**src/rtl/udp_tx_arbiter_pkg.sv**
```systemverilog
// Shared types and widths for the two-source UDP TX arbiter.
package udp_tx_arbiter_pkg;

  localparam int AXIS_DATA_W = 8;
  localparam int AXIS_KEEP_W = AXIS_DATA_W / 8;
  localparam int AXIS_USER_W = 1;
  localparam int AXIS_ID_W   = 4;
  localparam int AXIS_DEST_W = 4;

  typedef enum logic [1:0] {
    IDLE    = 2'd0,
    HEADER  = 2'd1,
    PAYLOAD = 2'd2
  } state_t;

  // Chooses which pending header to take next. With both pending, round-robin
  // favours whichever source was not served last; fixed priority favours 0.
  function automatic logic select_source(input logic valid0,
                                         input logic valid1,
                                         input logic last_grant,
                                         input logic round_robin);
    if (valid0 && valid1) begin
      return round_robin ? ~last_grant : 1'b0;
    end
    return valid1 && !valid0;
  endfunction

endpackage

```
**src/rtl/udp_tx_arbiter_if.sv**
```systemverilog
// UDP TX header and AXI-Stream payload interfaces used by the arbiter.
interface UDP_TX_HEADER_IF;
  logic        hdr_valid;
  logic        hdr_ready;
  logic [5:0]  ip_dscp;
  logic [1:0]  ip_ecn;
  logic [7:0]  ip_ttl;
  logic [31:0] ip_source_ip;
  logic [31:0] ip_dest_ip;
  logic [15:0] source_port;
  logic [15:0] dest_port;
  logic [15:0] length;
  logic [15:0] checksum;

  modport Source (
    output hdr_valid, ip_dscp, ip_ecn, ip_ttl, ip_source_ip, ip_dest_ip,
           source_port, dest_port, length, checksum,
    input  hdr_ready
  );

  modport Sink (
    input  hdr_valid, ip_dscp, ip_ecn, ip_ttl, ip_source_ip, ip_dest_ip,
           source_port, dest_port, length, checksum,
    output hdr_ready
  );
endinterface

interface AXIS_IF;
  import udp_tx_arbiter_pkg::*;

  logic                   tvalid;
  logic                   tready;
  logic [AXIS_DATA_W-1:0] tdata;
  logic [AXIS_KEEP_W-1:0] tstrb;
  logic [AXIS_KEEP_W-1:0] tkeep;
  logic                   tlast;
  logic [AXIS_ID_W-1:0]   tid;
  logic [AXIS_DEST_W-1:0] tdest;
  logic [AXIS_USER_W-1:0] tuser;
  logic                   twakeup;

  modport Transmitter (
    output tvalid, tdata, tstrb, tkeep, tlast, tid, tdest, tuser, twakeup,
    input  tready
  );

  modport Receiver (
    input  tvalid, tdata, tstrb, tkeep, tlast, tid, tdest, tuser, twakeup,
    output tready
  );
endinterface

```
**src/rtl/udp_tx_arbiter.sv**
```systemverilog
// Two-source UDP TX arbiter: takes one header from the selected source,
// presents it downstream, then passes that source's payload through until
// tlast, counting completed packets per source.
module udp_tx_arbiter
  import udp_tx_arbiter_pkg::*;
#(
  parameter logic ROUND_ROBIN = 1'b1
) (
  input  logic                  clk,
  input  logic                  reset,
  UDP_TX_HEADER_IF.Sink         in0_hdr_if,
  AXIS_IF.Receiver              in0_payload_if,
  UDP_TX_HEADER_IF.Sink         in1_hdr_if,
  AXIS_IF.Receiver              in1_payload_if,
  UDP_TX_HEADER_IF.Source       out_hdr_if,
  AXIS_IF.Transmitter           out_payload_if,
  output logic                  grant,
  output logic                  busy,
  output logic [15:0]           pkt_count0,
  output logic [15:0]           pkt_count1
);

  state_t state;
  state_t state_next;
  logic   last_grant;
  logic   sel;
  logic   hdr_accept;
  logic   hdr_done;
  logic   pkt_done;

  assign sel      = select_source(in0_hdr_if.hdr_valid, in1_hdr_if.hdr_valid,
                                  last_grant, ROUND_ROBIN);
  assign hdr_done = (state == HEADER) && out_hdr_if.hdr_valid && out_hdr_if.hdr_ready;
  assign busy     = (state != IDLE);

  // Next-state decode and the input header handshake, offered only in IDLE
  always_comb begin
    state_next           = state;
    hdr_accept           = 1'b0;
    in0_hdr_if.hdr_ready = 1'b0;
    in1_hdr_if.hdr_ready = 1'b0;
    case (state)
      IDLE: begin
        if (in0_hdr_if.hdr_valid || in1_hdr_if.hdr_valid) begin
          hdr_accept = 1'b1;
          if (sel) begin
            in1_hdr_if.hdr_ready = 1'b1;
          end else begin
            in0_hdr_if.hdr_ready = 1'b1;
          end
          state_next = HEADER;
        end
      end
      HEADER: begin
        if (hdr_done) begin
          state_next = PAYLOAD;
        end
      end
      PAYLOAD: begin
        if (pkt_done) begin
          state_next = IDLE;
        end
      end
      default: state_next = IDLE;
    endcase
  end

  // Zero-latency payload path from the granted source; everything is held off outside PAYLOAD
  always_comb begin
    out_payload_if.tvalid  = 1'b0;
    out_payload_if.tdata   = '0;
    out_payload_if.tstrb   = '0;
    out_payload_if.tkeep   = '0;
    out_payload_if.tlast   = 1'b0;
    out_payload_if.tid     = '0;
    out_payload_if.tdest   = '0;
    out_payload_if.tuser   = '0;
    out_payload_if.twakeup = 1'b0;
    in0_payload_if.tready  = 1'b0;
    in1_payload_if.tready  = 1'b0;
    pkt_done               = 1'b0;
    if (state == PAYLOAD) begin
      if (grant) begin
        out_payload_if.tvalid  = in1_payload_if.tvalid;
        out_payload_if.tdata   = in1_payload_if.tdata;
        out_payload_if.tstrb   = in1_payload_if.tstrb;
        out_payload_if.tkeep   = in1_payload_if.tkeep;
        out_payload_if.tlast   = in1_payload_if.tlast;
        out_payload_if.tid     = in1_payload_if.tid;
        out_payload_if.tdest   = in1_payload_if.tdest;
        out_payload_if.tuser   = in1_payload_if.tuser;
        out_payload_if.twakeup = in1_payload_if.twakeup;
        in1_payload_if.tready  = out_payload_if.tready;
        pkt_done = in1_payload_if.tvalid && out_payload_if.tready && in1_payload_if.tlast;
      end else begin
        out_payload_if.tvalid  = in0_payload_if.tvalid;
        out_payload_if.tdata   = in0_payload_if.tdata;
        out_payload_if.tstrb   = in0_payload_if.tstrb;
        out_payload_if.tkeep   = in0_payload_if.tkeep;
        out_payload_if.tlast   = in0_payload_if.tlast;
        out_payload_if.tid     = in0_payload_if.tid;
        out_payload_if.tdest   = in0_payload_if.tdest;
        out_payload_if.tuser   = in0_payload_if.tuser;
        out_payload_if.twakeup = in0_payload_if.twakeup;
        in0_payload_if.tready  = out_payload_if.tready;
        pkt_done = in0_payload_if.tvalid && out_payload_if.tready && in0_payload_if.tlast;
      end
    end
  end

  // State register, header capture on acceptance and grant bookkeeping
  always_ff @(posedge clk) begin
    if (reset) begin
      state                   <= IDLE;
      grant                   <= 1'b0;
      last_grant              <= 1'b1;
      out_hdr_if.hdr_valid    <= 1'b0;
      out_hdr_if.ip_dscp      <= '0;
      out_hdr_if.ip_ecn       <= '0;
      out_hdr_if.ip_ttl       <= '0;
      out_hdr_if.ip_source_ip <= '0;
      out_hdr_if.ip_dest_ip   <= '0;
      out_hdr_if.source_port  <= '0;
      out_hdr_if.dest_port    <= '0;
      out_hdr_if.length       <= '0;
      out_hdr_if.checksum     <= '0;
    end else begin
      state <= state_next;
      if (hdr_accept) begin
        grant                   <= sel;
        out_hdr_if.hdr_valid    <= 1'b1;
        out_hdr_if.ip_dscp      <= sel ? in1_hdr_if.ip_dscp      : in0_hdr_if.ip_dscp;
        out_hdr_if.ip_ecn       <= sel ? in1_hdr_if.ip_ecn       : in0_hdr_if.ip_ecn;
        out_hdr_if.ip_ttl       <= sel ? in1_hdr_if.ip_ttl       : in0_hdr_if.ip_ttl;
        out_hdr_if.ip_source_ip <= sel ? in1_hdr_if.ip_source_ip : in0_hdr_if.ip_source_ip;
        out_hdr_if.ip_dest_ip   <= sel ? in1_hdr_if.ip_dest_ip   : in0_hdr_if.ip_dest_ip;
        out_hdr_if.source_port  <= sel ? in1_hdr_if.source_port  : in0_hdr_if.source_port;
        out_hdr_if.dest_port    <= sel ? in1_hdr_if.dest_port    : in0_hdr_if.dest_port;
        out_hdr_if.length       <= sel ? in1_hdr_if.length       : in0_hdr_if.length;
        out_hdr_if.checksum     <= sel ? in1_hdr_if.checksum     : in0_hdr_if.checksum;
      end else if (hdr_done) begin
        out_hdr_if.hdr_valid <= 1'b0;
      end
      if (pkt_done) begin
        last_grant <= grant;
      end
    end
  end

  // Completed-packet counters; 16-bit arithmetic wraps 0xFFFF to 0x0000
  always_ff @(posedge clk) begin
    if (reset) begin
      pkt_count0 <= '0;
      pkt_count1 <= '0;
    end else if (pkt_done) begin
      if (grant) begin
        pkt_count1 <= pkt_count1 + 16'd1;
      end else begin
        pkt_count0 <= pkt_count0 + 16'd1;
      end
    end
  end

endmodule
```
**src/flat_wrapper.sv**
```systemverilog
// flat-port wrapper written by rule: the top's interface ports become plain ports
module udp_tx_arbiter_flat import udp_tx_arbiter_pkg::*;
#(
  parameter logic ROUND_ROBIN = 1'b1
)
  (clk, reset, grant, busy, pkt_count0, pkt_count1, in0_hdr_if_hdr_valid, in0_hdr_if_ip_dscp, in0_hdr_if_ip_ecn, in0_hdr_if_ip_ttl, in0_hdr_if_ip_source_ip, in0_hdr_if_ip_dest_ip, in0_hdr_if_source_port, in0_hdr_if_dest_port, in0_hdr_if_length, in0_hdr_if_checksum, in0_hdr_if_hdr_ready, in0_payload_if_tvalid, in0_payload_if_tdata, in0_payload_if_tstrb, in0_payload_if_tkeep, in0_payload_if_tlast, in0_payload_if_tid, in0_payload_if_tdest, in0_payload_if_tuser, in0_payload_if_twakeup, in0_payload_if_tready, in1_hdr_if_hdr_valid, in1_hdr_if_ip_dscp, in1_hdr_if_ip_ecn, in1_hdr_if_ip_ttl, in1_hdr_if_ip_source_ip, in1_hdr_if_ip_dest_ip, in1_hdr_if_source_port, in1_hdr_if_dest_port, in1_hdr_if_length, in1_hdr_if_checksum, in1_hdr_if_hdr_ready, in1_payload_if_tvalid, in1_payload_if_tdata, in1_payload_if_tstrb, in1_payload_if_tkeep, in1_payload_if_tlast, in1_payload_if_tid, in1_payload_if_tdest, in1_payload_if_tuser, in1_payload_if_twakeup, in1_payload_if_tready, out_hdr_if_hdr_valid, out_hdr_if_ip_dscp, out_hdr_if_ip_ecn, out_hdr_if_ip_ttl, out_hdr_if_ip_source_ip, out_hdr_if_ip_dest_ip, out_hdr_if_source_port, out_hdr_if_dest_port, out_hdr_if_length, out_hdr_if_checksum, out_hdr_if_hdr_ready, out_payload_if_tvalid, out_payload_if_tdata, out_payload_if_tstrb, out_payload_if_tkeep, out_payload_if_tlast, out_payload_if_tid, out_payload_if_tdest, out_payload_if_tuser, out_payload_if_twakeup, out_payload_if_tready);
  UDP_TX_HEADER_IF in0_hdr_if_i ();
  AXIS_IF in0_payload_if_i ();
  UDP_TX_HEADER_IF in1_hdr_if_i ();
  AXIS_IF in1_payload_if_i ();
  UDP_TX_HEADER_IF out_hdr_if_i ();
  AXIS_IF out_payload_if_i ();
  input  logic clk;
  input  logic reset;
  output logic grant;
  output logic busy;
  output logic [15:0] pkt_count0;
  output logic [15:0] pkt_count1;
  input wire logic [$bits(in0_hdr_if_i.hdr_valid)-1:0] in0_hdr_if_hdr_valid;
  input wire logic [$bits(in0_hdr_if_i.ip_dscp)-1:0] in0_hdr_if_ip_dscp;
  input wire logic [$bits(in0_hdr_if_i.ip_ecn)-1:0] in0_hdr_if_ip_ecn;
  input wire logic [$bits(in0_hdr_if_i.ip_ttl)-1:0] in0_hdr_if_ip_ttl;
  input wire logic [$bits(in0_hdr_if_i.ip_source_ip)-1:0] in0_hdr_if_ip_source_ip;
  input wire logic [$bits(in0_hdr_if_i.ip_dest_ip)-1:0] in0_hdr_if_ip_dest_ip;
  input wire logic [$bits(in0_hdr_if_i.source_port)-1:0] in0_hdr_if_source_port;
  input wire logic [$bits(in0_hdr_if_i.dest_port)-1:0] in0_hdr_if_dest_port;
  input wire logic [$bits(in0_hdr_if_i.length)-1:0] in0_hdr_if_length;
  input wire logic [$bits(in0_hdr_if_i.checksum)-1:0] in0_hdr_if_checksum;
  output wire logic [$bits(in0_hdr_if_i.hdr_ready)-1:0] in0_hdr_if_hdr_ready;
  input wire logic [$bits(in0_payload_if_i.tvalid)-1:0] in0_payload_if_tvalid;
  input wire logic [$bits(in0_payload_if_i.tdata)-1:0] in0_payload_if_tdata;
  input wire logic [$bits(in0_payload_if_i.tstrb)-1:0] in0_payload_if_tstrb;
  input wire logic [$bits(in0_payload_if_i.tkeep)-1:0] in0_payload_if_tkeep;
  input wire logic [$bits(in0_payload_if_i.tlast)-1:0] in0_payload_if_tlast;
  input wire logic [$bits(in0_payload_if_i.tid)-1:0] in0_payload_if_tid;
  input wire logic [$bits(in0_payload_if_i.tdest)-1:0] in0_payload_if_tdest;
  input wire logic [$bits(in0_payload_if_i.tuser)-1:0] in0_payload_if_tuser;
  input wire logic [$bits(in0_payload_if_i.twakeup)-1:0] in0_payload_if_twakeup;
  output wire logic [$bits(in0_payload_if_i.tready)-1:0] in0_payload_if_tready;
  input wire logic [$bits(in1_hdr_if_i.hdr_valid)-1:0] in1_hdr_if_hdr_valid;
  input wire logic [$bits(in1_hdr_if_i.ip_dscp)-1:0] in1_hdr_if_ip_dscp;
  input wire logic [$bits(in1_hdr_if_i.ip_ecn)-1:0] in1_hdr_if_ip_ecn;
  input wire logic [$bits(in1_hdr_if_i.ip_ttl)-1:0] in1_hdr_if_ip_ttl;
  input wire logic [$bits(in1_hdr_if_i.ip_source_ip)-1:0] in1_hdr_if_ip_source_ip;
  input wire logic [$bits(in1_hdr_if_i.ip_dest_ip)-1:0] in1_hdr_if_ip_dest_ip;
  input wire logic [$bits(in1_hdr_if_i.source_port)-1:0] in1_hdr_if_source_port;
  input wire logic [$bits(in1_hdr_if_i.dest_port)-1:0] in1_hdr_if_dest_port;
  input wire logic [$bits(in1_hdr_if_i.length)-1:0] in1_hdr_if_length;
  input wire logic [$bits(in1_hdr_if_i.checksum)-1:0] in1_hdr_if_checksum;
  output wire logic [$bits(in1_hdr_if_i.hdr_ready)-1:0] in1_hdr_if_hdr_ready;
  input wire logic [$bits(in1_payload_if_i.tvalid)-1:0] in1_payload_if_tvalid;
  input wire logic [$bits(in1_payload_if_i.tdata)-1:0] in1_payload_if_tdata;
  input wire logic [$bits(in1_payload_if_i.tstrb)-1:0] in1_payload_if_tstrb;
  input wire logic [$bits(in1_payload_if_i.tkeep)-1:0] in1_payload_if_tkeep;
  input wire logic [$bits(in1_payload_if_i.tlast)-1:0] in1_payload_if_tlast;
  input wire logic [$bits(in1_payload_if_i.tid)-1:0] in1_payload_if_tid;
  input wire logic [$bits(in1_payload_if_i.tdest)-1:0] in1_payload_if_tdest;
  input wire logic [$bits(in1_payload_if_i.tuser)-1:0] in1_payload_if_tuser;
  input wire logic [$bits(in1_payload_if_i.twakeup)-1:0] in1_payload_if_twakeup;
  output wire logic [$bits(in1_payload_if_i.tready)-1:0] in1_payload_if_tready;
  output wire logic [$bits(out_hdr_if_i.hdr_valid)-1:0] out_hdr_if_hdr_valid;
  output wire logic [$bits(out_hdr_if_i.ip_dscp)-1:0] out_hdr_if_ip_dscp;
  output wire logic [$bits(out_hdr_if_i.ip_ecn)-1:0] out_hdr_if_ip_ecn;
  output wire logic [$bits(out_hdr_if_i.ip_ttl)-1:0] out_hdr_if_ip_ttl;
  output wire logic [$bits(out_hdr_if_i.ip_source_ip)-1:0] out_hdr_if_ip_source_ip;
  output wire logic [$bits(out_hdr_if_i.ip_dest_ip)-1:0] out_hdr_if_ip_dest_ip;
  output wire logic [$bits(out_hdr_if_i.source_port)-1:0] out_hdr_if_source_port;
  output wire logic [$bits(out_hdr_if_i.dest_port)-1:0] out_hdr_if_dest_port;
  output wire logic [$bits(out_hdr_if_i.length)-1:0] out_hdr_if_length;
  output wire logic [$bits(out_hdr_if_i.checksum)-1:0] out_hdr_if_checksum;
  input wire logic [$bits(out_hdr_if_i.hdr_ready)-1:0] out_hdr_if_hdr_ready;
  output wire logic [$bits(out_payload_if_i.tvalid)-1:0] out_payload_if_tvalid;
  output wire logic [$bits(out_payload_if_i.tdata)-1:0] out_payload_if_tdata;
  output wire logic [$bits(out_payload_if_i.tstrb)-1:0] out_payload_if_tstrb;
  output wire logic [$bits(out_payload_if_i.tkeep)-1:0] out_payload_if_tkeep;
  output wire logic [$bits(out_payload_if_i.tlast)-1:0] out_payload_if_tlast;
  output wire logic [$bits(out_payload_if_i.tid)-1:0] out_payload_if_tid;
  output wire logic [$bits(out_payload_if_i.tdest)-1:0] out_payload_if_tdest;
  output wire logic [$bits(out_payload_if_i.tuser)-1:0] out_payload_if_tuser;
  output wire logic [$bits(out_payload_if_i.twakeup)-1:0] out_payload_if_twakeup;
  input wire logic [$bits(out_payload_if_i.tready)-1:0] out_payload_if_tready;
  assign in0_hdr_if_i.hdr_valid = in0_hdr_if_hdr_valid;
  assign in0_hdr_if_i.ip_dscp = in0_hdr_if_ip_dscp;
  assign in0_hdr_if_i.ip_ecn = in0_hdr_if_ip_ecn;
  assign in0_hdr_if_i.ip_ttl = in0_hdr_if_ip_ttl;
  assign in0_hdr_if_i.ip_source_ip = in0_hdr_if_ip_source_ip;
  assign in0_hdr_if_i.ip_dest_ip = in0_hdr_if_ip_dest_ip;
  assign in0_hdr_if_i.source_port = in0_hdr_if_source_port;
  assign in0_hdr_if_i.dest_port = in0_hdr_if_dest_port;
  assign in0_hdr_if_i.length = in0_hdr_if_length;
  assign in0_hdr_if_i.checksum = in0_hdr_if_checksum;
  assign in0_hdr_if_hdr_ready = in0_hdr_if_i.hdr_ready;
  assign in0_payload_if_i.tvalid = in0_payload_if_tvalid;
  assign in0_payload_if_i.tdata = in0_payload_if_tdata;
  assign in0_payload_if_i.tstrb = in0_payload_if_tstrb;
  assign in0_payload_if_i.tkeep = in0_payload_if_tkeep;
  assign in0_payload_if_i.tlast = in0_payload_if_tlast;
  assign in0_payload_if_i.tid = in0_payload_if_tid;
  assign in0_payload_if_i.tdest = in0_payload_if_tdest;
  assign in0_payload_if_i.tuser = in0_payload_if_tuser;
  assign in0_payload_if_i.twakeup = in0_payload_if_twakeup;
  assign in0_payload_if_tready = in0_payload_if_i.tready;
  assign in1_hdr_if_i.hdr_valid = in1_hdr_if_hdr_valid;
  assign in1_hdr_if_i.ip_dscp = in1_hdr_if_ip_dscp;
  assign in1_hdr_if_i.ip_ecn = in1_hdr_if_ip_ecn;
  assign in1_hdr_if_i.ip_ttl = in1_hdr_if_ip_ttl;
  assign in1_hdr_if_i.ip_source_ip = in1_hdr_if_ip_source_ip;
  assign in1_hdr_if_i.ip_dest_ip = in1_hdr_if_ip_dest_ip;
  assign in1_hdr_if_i.source_port = in1_hdr_if_source_port;
  assign in1_hdr_if_i.dest_port = in1_hdr_if_dest_port;
  assign in1_hdr_if_i.length = in1_hdr_if_length;
  assign in1_hdr_if_i.checksum = in1_hdr_if_checksum;
  assign in1_hdr_if_hdr_ready = in1_hdr_if_i.hdr_ready;
  assign in1_payload_if_i.tvalid = in1_payload_if_tvalid;
  assign in1_payload_if_i.tdata = in1_payload_if_tdata;
  assign in1_payload_if_i.tstrb = in1_payload_if_tstrb;
  assign in1_payload_if_i.tkeep = in1_payload_if_tkeep;
  assign in1_payload_if_i.tlast = in1_payload_if_tlast;
  assign in1_payload_if_i.tid = in1_payload_if_tid;
  assign in1_payload_if_i.tdest = in1_payload_if_tdest;
  assign in1_payload_if_i.tuser = in1_payload_if_tuser;
  assign in1_payload_if_i.twakeup = in1_payload_if_twakeup;
  assign in1_payload_if_tready = in1_payload_if_i.tready;
  assign out_hdr_if_hdr_valid = out_hdr_if_i.hdr_valid;
  assign out_hdr_if_ip_dscp = out_hdr_if_i.ip_dscp;
  assign out_hdr_if_ip_ecn = out_hdr_if_i.ip_ecn;
  assign out_hdr_if_ip_ttl = out_hdr_if_i.ip_ttl;
  assign out_hdr_if_ip_source_ip = out_hdr_if_i.ip_source_ip;
  assign out_hdr_if_ip_dest_ip = out_hdr_if_i.ip_dest_ip;
  assign out_hdr_if_source_port = out_hdr_if_i.source_port;
  assign out_hdr_if_dest_port = out_hdr_if_i.dest_port;
  assign out_hdr_if_length = out_hdr_if_i.length;
  assign out_hdr_if_checksum = out_hdr_if_i.checksum;
  assign out_hdr_if_i.hdr_ready = out_hdr_if_hdr_ready;
  assign out_payload_if_tvalid = out_payload_if_i.tvalid;
  assign out_payload_if_tdata = out_payload_if_i.tdata;
  assign out_payload_if_tstrb = out_payload_if_i.tstrb;
  assign out_payload_if_tkeep = out_payload_if_i.tkeep;
  assign out_payload_if_tlast = out_payload_if_i.tlast;
  assign out_payload_if_tid = out_payload_if_i.tid;
  assign out_payload_if_tdest = out_payload_if_i.tdest;
  assign out_payload_if_tuser = out_payload_if_i.tuser;
  assign out_payload_if_twakeup = out_payload_if_i.twakeup;
  assign out_payload_if_i.tready = out_payload_if_tready;
  udp_tx_arbiter #(.ROUND_ROBIN(ROUND_ROBIN)) u_core (.clk(clk), .reset(reset), .in0_hdr_if(in0_hdr_if_i), .in0_payload_if(in0_payload_if_i), .in1_hdr_if(in1_hdr_if_i), .in1_payload_if(in1_payload_if_i), .out_hdr_if(out_hdr_if_i), .out_payload_if(out_payload_if_i), .grant(grant), .busy(busy), .pkt_count0(pkt_count0), .pkt_count1(pkt_count1));
endmodule
```
**config.mk**
```make
export PLATFORM = asap7
export DESIGN_NAME = udp_tx_arbiter_flat
export DESIGN_NICKNAME = d
export VERILOG_FILES = /design/src/rtl/udp_tx_arbiter_pkg.sv /design/src/rtl/udp_tx_arbiter_if.sv /design/src/rtl/udp_tx_arbiter.sv /design/src/flat_wrapper.sv
export SDC_FILE = /design/constraint.sdc
export NUM_CORES = 1
export LEC_CHECK = 0
export BUFFER_PORTS_ARGS = -buffer_cell BUFx2_ASAP7_75t_R
export CORE_MARGIN = 1
export CORE_UTILIZATION = 40
export CORNER = TC
export DETAILED_ROUTE_END_ITERATION = 8
export GPL_TIMING_DRIVEN = 0
export HOLD_SLACK_MARGIN = 6.0
export PLACE_DENSITY = 0.74
export SETUP_SLACK_MARGIN = 20.0
export SLEW_MARGIN = 20
export SYNTH_ARGS = -nofsm -noshare
export SYNTH_HDL_FRONTEND = slang
export SYNTH_SLANG_ARGS = --single-unit
```
**constraint.sdc**
```tcl
# times in ps, capacitances in fF
create_clock -name clk -period 280 [get_ports clk]
set_clock_uncertainty 15 [all_clocks]
set_input_delay 56 -clock clk [delete_from_list [all_inputs] [get_ports clk]]
set_output_delay 56 -clock clk [all_outputs]
set_load 1 [all_outputs]
```
==> flow_summary_export.csv, run 1 <==
group,metric,value,unit
status,status,"finished with violations",
status,violations,"negative setup slack",
timing,finalMaxSlewViolations,0,
floorplan,design.core.area,338,sq um
floorplan,pin_count,543,
grt,grt_use_m4,6.10,%
power_and_ir_drop,power_density,10300,nW/um^2
grt,grt_use_m2,28.9,%
clocking,cts_max_path_buffers,2,
critical_path,slowest_delay,54,ps
floorplan,dieWidth,20.4,um
timing,min_period_over_period,124,%
timing,worstMarginPinSlew,65.6,ps
cells_and_area,area_growth,58.1,%
drt,drt_iter0_drc,331,
cells_and_area,layout.cells.non_filler,2041,
grt,grtUsagem3,28.5,%
drt,postRouteAntennaNets,0,
clocking,clk_latency,86,ps
timing,hold_viol,0,
timing,rsz0062_at_grt,"true",
grt,grt_first_pass_wirelength,7310,um
synthesis,synth_top_area_cell,"DFFHQNx1",
synthesis,yosys_warnings,1,
cells_and_area,fillCellCount,1452,
cells_and_area,drive_gt1_share,71.9,%
job,drv_cap,0,
drt,finalWirelength,5170,um
drt,drt-pass1-iter-count,4,
timing,period_minus_slack,347,ps
critical_path,crit_top_cell,"BUFx6f",
synthesis,yosys.area.top_type_share,38.8,%
clocking,clockRootBuffer,"BUFx4",
synthesis,syn_area,136,sq um
synthesis,synthFlopType,"DFFHQNx1",
drt,drc_errors,0,
cells_and_area,final_core_util,63.6,%
timing,layout_setup_ws,-66.8,ps
synthesis,async_reset_ff_share,0,%
cells_and_area,antenna_cells,0,
critical_path,startpoint_type,"flip-flop",
synthesis,yosysMostFrequentCell,"INVx1",
synthesis,synth_area_leaders,"DFFHQNx1 (39%), AO222x2 (17%), AND2x2 (9.3%)",
floorplan,die-area,418,sq um
clocking,h-tree-depth,4,
critical_path,critical_path.max_fanout,13,
clocking,cts_tree,"built",
placed_design,io_buffers,541,
timing,relSlewSlack,79.5,%
critical_path,required,344,ps
synthesis,ys_ff_latch,181,
floorplan,die_y,20.4,um
placed_design,dpl-instance-area,180,sq um
floorplan,rows,68,
clocking,clkTransAtPathRegs,19,ps
critical_path,endpoint_kind,"flip-flop",
placed_design,gp_congestion,0.606,
synthesis,synth_common_cells,"INVx1 (192), DFFHQNx1 (181), AND2x2 (144)",
cells_and_area,regArea,52.8,sq um
synthesis,ys_seq_area_share,38.8,%
grt,gr-max-usage-layer,"M2",
drt,wl_per_cell,2.53,um
critical_path,worstSetupPathType,"reg -> reg",
critical_path,crit_buf_inv,6,
grt,grt_start_max_net_pins,17,
critical_path,crit_arrival,410,ps
critical_path,path_cells,"BUFx6f > AND2x4 > OA211x2 > BUFx6f > BUFx3 > BUFx12f > BUFx12f > BUFx6f > AO222x2 > AND2x4",
cells_and_area,nNetsFinal,2230,
placed_design,placedCellCount,1691,
timing,setup_violations,183,
drt,via_per_inst,7.13,
clocking,numCtsBuffers,17,
power_and_ir_drop,p_leak,0.215,uW
drt,vias,14600,
grt,overflow,0,
critical_path,crit_family,"buffers and inverters",
grt,grt_use_total,14.0,%
power_and_ir_drop,worst_ir_drop_vdd,6.73,mV
worst_hold_path,hold_class,"in -> reg",
timing,setup_tns,-8441,ps
critical_path,crit_slowest_cell,"DFFHQNx1",
placed_design,dp_hpwl,3690,um
cells_and_area,multi_input_area,66.7,sq um
cells_and_area,fin_area,215,sq um
timing,max_freq,2880,MHz
synthesis,synth.avg_cell_area,0.134,sq um
synthesis,synth_cell_type_count,31,
floorplan,initial_core_util,40.2,%
clocking,clock_sinks,181,
synthesis,synthCells,1014,
grt,grt_pass1_vias,13600,
synthesis,syn_nets,1352,
==> final timing paths <==
check	from	endpoint	slack, ps	cells past startpoint
worst max register to register	u_core.state[0]	u_core.out_hdr_if.source_port[0]	-67	10
worst max-delay path	u_core.state[0]	u_core.out_hdr_if.source_port[0]	-67	10
worst min-delay path	out_hdr_if_hdr_ready	u_core.state[1]	14	5
worst min register to register	u_core.pkt_count0[3]	u_core.pkt_count0[3]	42	1
==> stage by stage <==
step                setup WS [ps]  hold WS, ps  power (uW)
floorplan                    5.57         39.6        1250
finish                      -66.8         14.4        2220
global route                -74.6         11.3        2270
global placement            -22.2         42.1        1440
CTS                         -66.6         6.48        2180
detailed placement          -25.2         42.0        1440
==> tightest hold or removal path: stages <==
cell and delay, ps:
BUFx2 15, INVx1 10, OR4x1 21, AOI21x1 9
BUFx2 18
==> cell usage in the layout (no fill, tap or decap), drive strengths merged, types with 10 or more instances in the layout <==
| master | synthesis | final |
|---|---|---|
| BUF | 91 | 972 |
| INV | 193 | 202 |
| AND2 | 196 | 196 |
| DFFHQN | 181 | 181 |
| AO222 | 133 | 133 |
| AO21 | 56 | 56 |
| OA211 | 27 | 27 |
| NOR2 | 19 | 19 |
| OR4 | 17 | 17 |
| OR3 | 16 | 16 |
| AND5 | 15 | 15 |
| NAND2 | 13 | 13 |
| AND3 | 12 | 12 |
| OR2 | 10 | 10 |
==> per-layer routing <==
layer  wire length, um  share of wire [%]
M7                   8               0.15
M2                1590                 31
M4                 865                 17
M3                2360                 46
M5                 340                6.6
M6                   2              0.039
==> cells by family after synthesis <==
logic type	Yosys count	share of synthesized area [%]
AO/OA/AOI/OAI	238	25.7
XOR/XNOR	1	0.118
buffers and inverters	284	12.4
flip-flops	181	38.8
AND/OR/NAND/NOR	310	23.1
==> state kept, by name, indices dropped and copies added (netlist names) <==
signal / count
u_core.out_hdr_if.ip_dest_ip: 32
u_core.out_hdr_if.ip_source_ip: 32
u_core.out_hdr_if.checksum: 16
u_core.out_hdr_if.dest_port: 16
u_core.out_hdr_if.length: 16
u_core.out_hdr_if.source_port: 16
u_core.pkt_count0: 16
u_core.pkt_count1: 16
u_core.out_hdr_if.ip_ttl: 8
u_core.out_hdr_if.ip_dscp: 6
u_core.out_hdr_if.ip_ecn: 2
u_core.state: 2
u_core.grant: 1
u_core.last_grant: 1
u_core.out_hdr_if.hdr_valid: 1
==> power breakdown <==
part / internal [uW] / leakage (uW) / switching (uW)
clock: 347 / 0.00784 / 315
sequential: 843 / 0.0405 / 18.2
combinational: 420 / 0.167 / 280
total: 1610 / 0.215 / 613
==> layout make-up <==
type / instances / share of cell area [%]
Multi-Input combinational cell: 549 / 31.0
Sequential cell: 181 / 24.5
Buffer: 91 / 5.69
Timing Repair Buffer: 859 / 30.3
Clock buffer: 22 / 2.05
Tap cell: 136 / 1.84
Inverter: 193 / 3.99
Clock inverter: 10 / 0.576
==> timing repair <==
action | 4_1_cts | 5_1_grt
resized for setup | 100 | 57
hold buffers | 280 | 2
endpoints found under the setup margin | 219 | 239
gates cloned | 5 | 6
hold endpoints to repair | 151 | 2
setup buffers | 16 | 9
pin swaps | 11 | 9
Note: power is estimated with default switching activity, not from simulation.
==> run 2, diff against run 1 <==
CORE_MARGIN = unset   (was 1)
GPL_TIMING_DRIVEN = 1   (was 0)
==> run 2 against run 1 <==
Net effect: the flow still finishes with violations (negative setup slack); critical path depth fell by 5; cell count rose by 3.3%; first-iteration DRC count rose by 9.1%; flip-flop and latch count did not move; clock power rose by 8.9%; clock-buffer cell count rose by 2; total power rose by 4.7%; non-clock buffer count rose by 65; register-to-register slack improved by 18 ps; sequential power barely moved; via count rose by 4.5%; design area rose by 4.4%; largest power group unchanged; highest routed layer is now M6.
==> flow_summary_export.csv, run 2 (synthesis results as in run 1) <==
group,metric,value,unit
grt,grt_pass1_vias,13900,
status,violations,"negative setup slack",
drt,drc_errors,0,
placed_design,dpl-instance-area,177,sq um
critical_path,crit_arrival,274,ps
floorplan,pin_count,543,
floorplan,design.core.area,338,sq um
clocking,clkTransAtPathRegs,20,ps
critical_path,crit_slowest_cell,"DFFHQNx2",
timing,setup_tns,-6631,ps
timing,max_freq,2900,MHz
cells_and_area,layout.cells.non_filler,2108,
cells_and_area,final_cell_mix,"BUFx2 (784), DFFHQNx1 (180), INVx1 (168)",
floorplan,initial_core_util,40.2,%
timing,rsz0062_at_grt,"true",
placed_design,placedCellCount,1659,
drt,vias,15200,
drt,wl_per_cell,2.61,um
worst_hold_path,hold_class,"in -> reg",
drt,drt-pass1-iter-count,4,
power_and_ir_drop,worst_ir_drop_vdd,4.89,mV
timing,relSlewSlack,70.6,%
cells_and_area,final_common_cell,"BUFx2",
critical_path,cp.depth,5,
job,drv_cap,0,
critical_path,startpoint_type,"flip-flop",
cells_and_area,multi_input_area,67.3,sq um
critical_path,reg2reg_setup_slack,-49,ps
timing,finalMaxSlewViolations,0,
cells_and_area,regArea,52.8,sq um
cells_and_area,fin_area,224,sq um
drt,finalWirelength,5500,um
cells_and_area,fillCellCount,1373,
cells_and_area,area_growth,65.0,%
critical_path,crit_buf_inv,2,
placed_design,io_buffers,542,
cells_and_area,drive_gt1_share,74.3,%
floorplan,rows,68,
timing,hold_viol,0,
clocking,cts_tree,"built",
cells_and_area,reg.largest.list,"u_core.out_hdr_if.ip_dest_ip x32, u_core.out_hdr_if.ip_source_ip x32",
drt,drt_iter0_drc,361,
status,status,"finished with violations",
clocking,h-tree-depth,4,
critical_path,crit_family,"flip-flops",
critical_path,ff2ff_path_depth,11,
clocking,numCtsBuffers,17,
power_and_ir_drop,power_density,10400,nW/um^2
grt,grt_first_pass_wirelength,7720,um
timing,worstMarginPinSlew,94.1,ps
grt,overflow,0,
cells_and_area,nNetsFinal,2297,
timing,layout_setup_ws,-65.0,ps
critical_path,critical_path.max_fanout,16,
timing,period_minus_slack,345,ps
critical_path,crit_start,"u_core.grant",
clocking,cts_max_path_buffers,2,
timing,setup_violations,173,
clocking,clockRootBuffer,"BUFx4",
floorplan,die_y,20.4,um
placed_design,place_ws,-2.58,ps
cells_and_area,antenna_cells,0,
floorplan,dieWidth,20.4,um
critical_path,slowest_delay,71,ps
clocking,clock_sinks,181,
drt,postRouteAntennaNets,0,
critical_path,crit_top_cell,"AND2x2",
timing,min_period_over_period,123,%
critical_path,endpoint_kind,"output port",
grt,grt_use_total,14.8,%
critical_path,regToRegStartpoint,"u_core.state[0]",
critical_path,crit_path_end,"out_payload_if_tvalid",
power_and_ir_drop,p_leak,0.236,uW
critical_path,worstSetupPathType,"reg -> out",
placed_design,gp_congestion,0.604,
placed_design,dp_hpwl,3340,um
floorplan,die-area,418,sq um
grt,grt_start_max_net_pins,49,
timing,hold_ws,13.6,ps
critical_path,r2r_end,"u_core.out_hdr_if.ip_source_ip[16]",
clocking,clk_latency,88,ps
critical_path,path_cells,"BUFx6f > AND2x2 > AO21x1 > AND2x2 > BUFx2",
critical_path,required,209,ps
drt,via_per_inst,7.22,
[run 2: worst min-delay path: stages]
cell and delay (ps):
BUFx2 13, BUFx2 20, INVx4 19, OAI21x1 13, AOI21x1 8
[run 2: where the power goes]
group	total [uW]	internal (uW)	switching [uW]
clock network	720	403	317
logic	745	450	295
registers	864	843	20.5
[run 2: final cells by class]
type,instances,share of cell area [%]
repair buffers,1015,37.9
well taps,136,1.77
inverters,193,3.99
clock inverters,8,0.546
multi-input cells,551,30.0
flip-flops and latches,181,23.5
clock buffers,24,2.29
[run 2: worst min path at each step]
stage | start | end | depth (start not counted) | slack (ps)
after global routing | in0_hdr_if_checksum[5] | u_core.out_hdr_if.checksum[5] | 4 | 7
after CTS | in0_hdr_if_ip_dest_ip[17] | u_core.out_hdr_if.ip_dest_ip[17] | 4 | 10
after detailed placement | u_core.pkt_count0[5] | u_core.pkt_count0[5] | 1 | 50
after global placement | u_core.pkt_count0[5] | u_core.pkt_count0[5] | 1 | 50
after floorplan | u_core.pkt_count0[3] | u_core.pkt_count0[3] | 1 | 40
final | reset | u_core.pkt_count0[3] | 5 | 14
[run 2: through the flow]
stage                     power, uW  util (%)
after floorplan                1250         -
after global placement         1410      52.5
after detailed placement       1420      52.5
after CTS                      2280      64.5
after global routing           2370      66.4
final                          2330      66.4
[run 2: repair_timing]
item,CTS,global route
hold endpoints to repair,156,0
pin swaps,65,93
resized for setup,173,63
setup buffers,61,39
setup endpoints to repair,222,251
cloned,28,7
hold buffers,282,0
[run 2: layer usage]
| layer | vias to the layer above | wire length [um] | track usage (%) |
|---|---|---|---|
| M1 | 5469 | - | - |
| M2 | 7598 | 1640 | 30.1 |
| M3 | 1734 | 2570 | 30.3 |
| M4 | 406 | 913 | 6.46 |
| M5 | 4 | 377 | 5.66 |
| M6 | 0 | 4 | 0 |
| M7 | - | 0 | 0 |
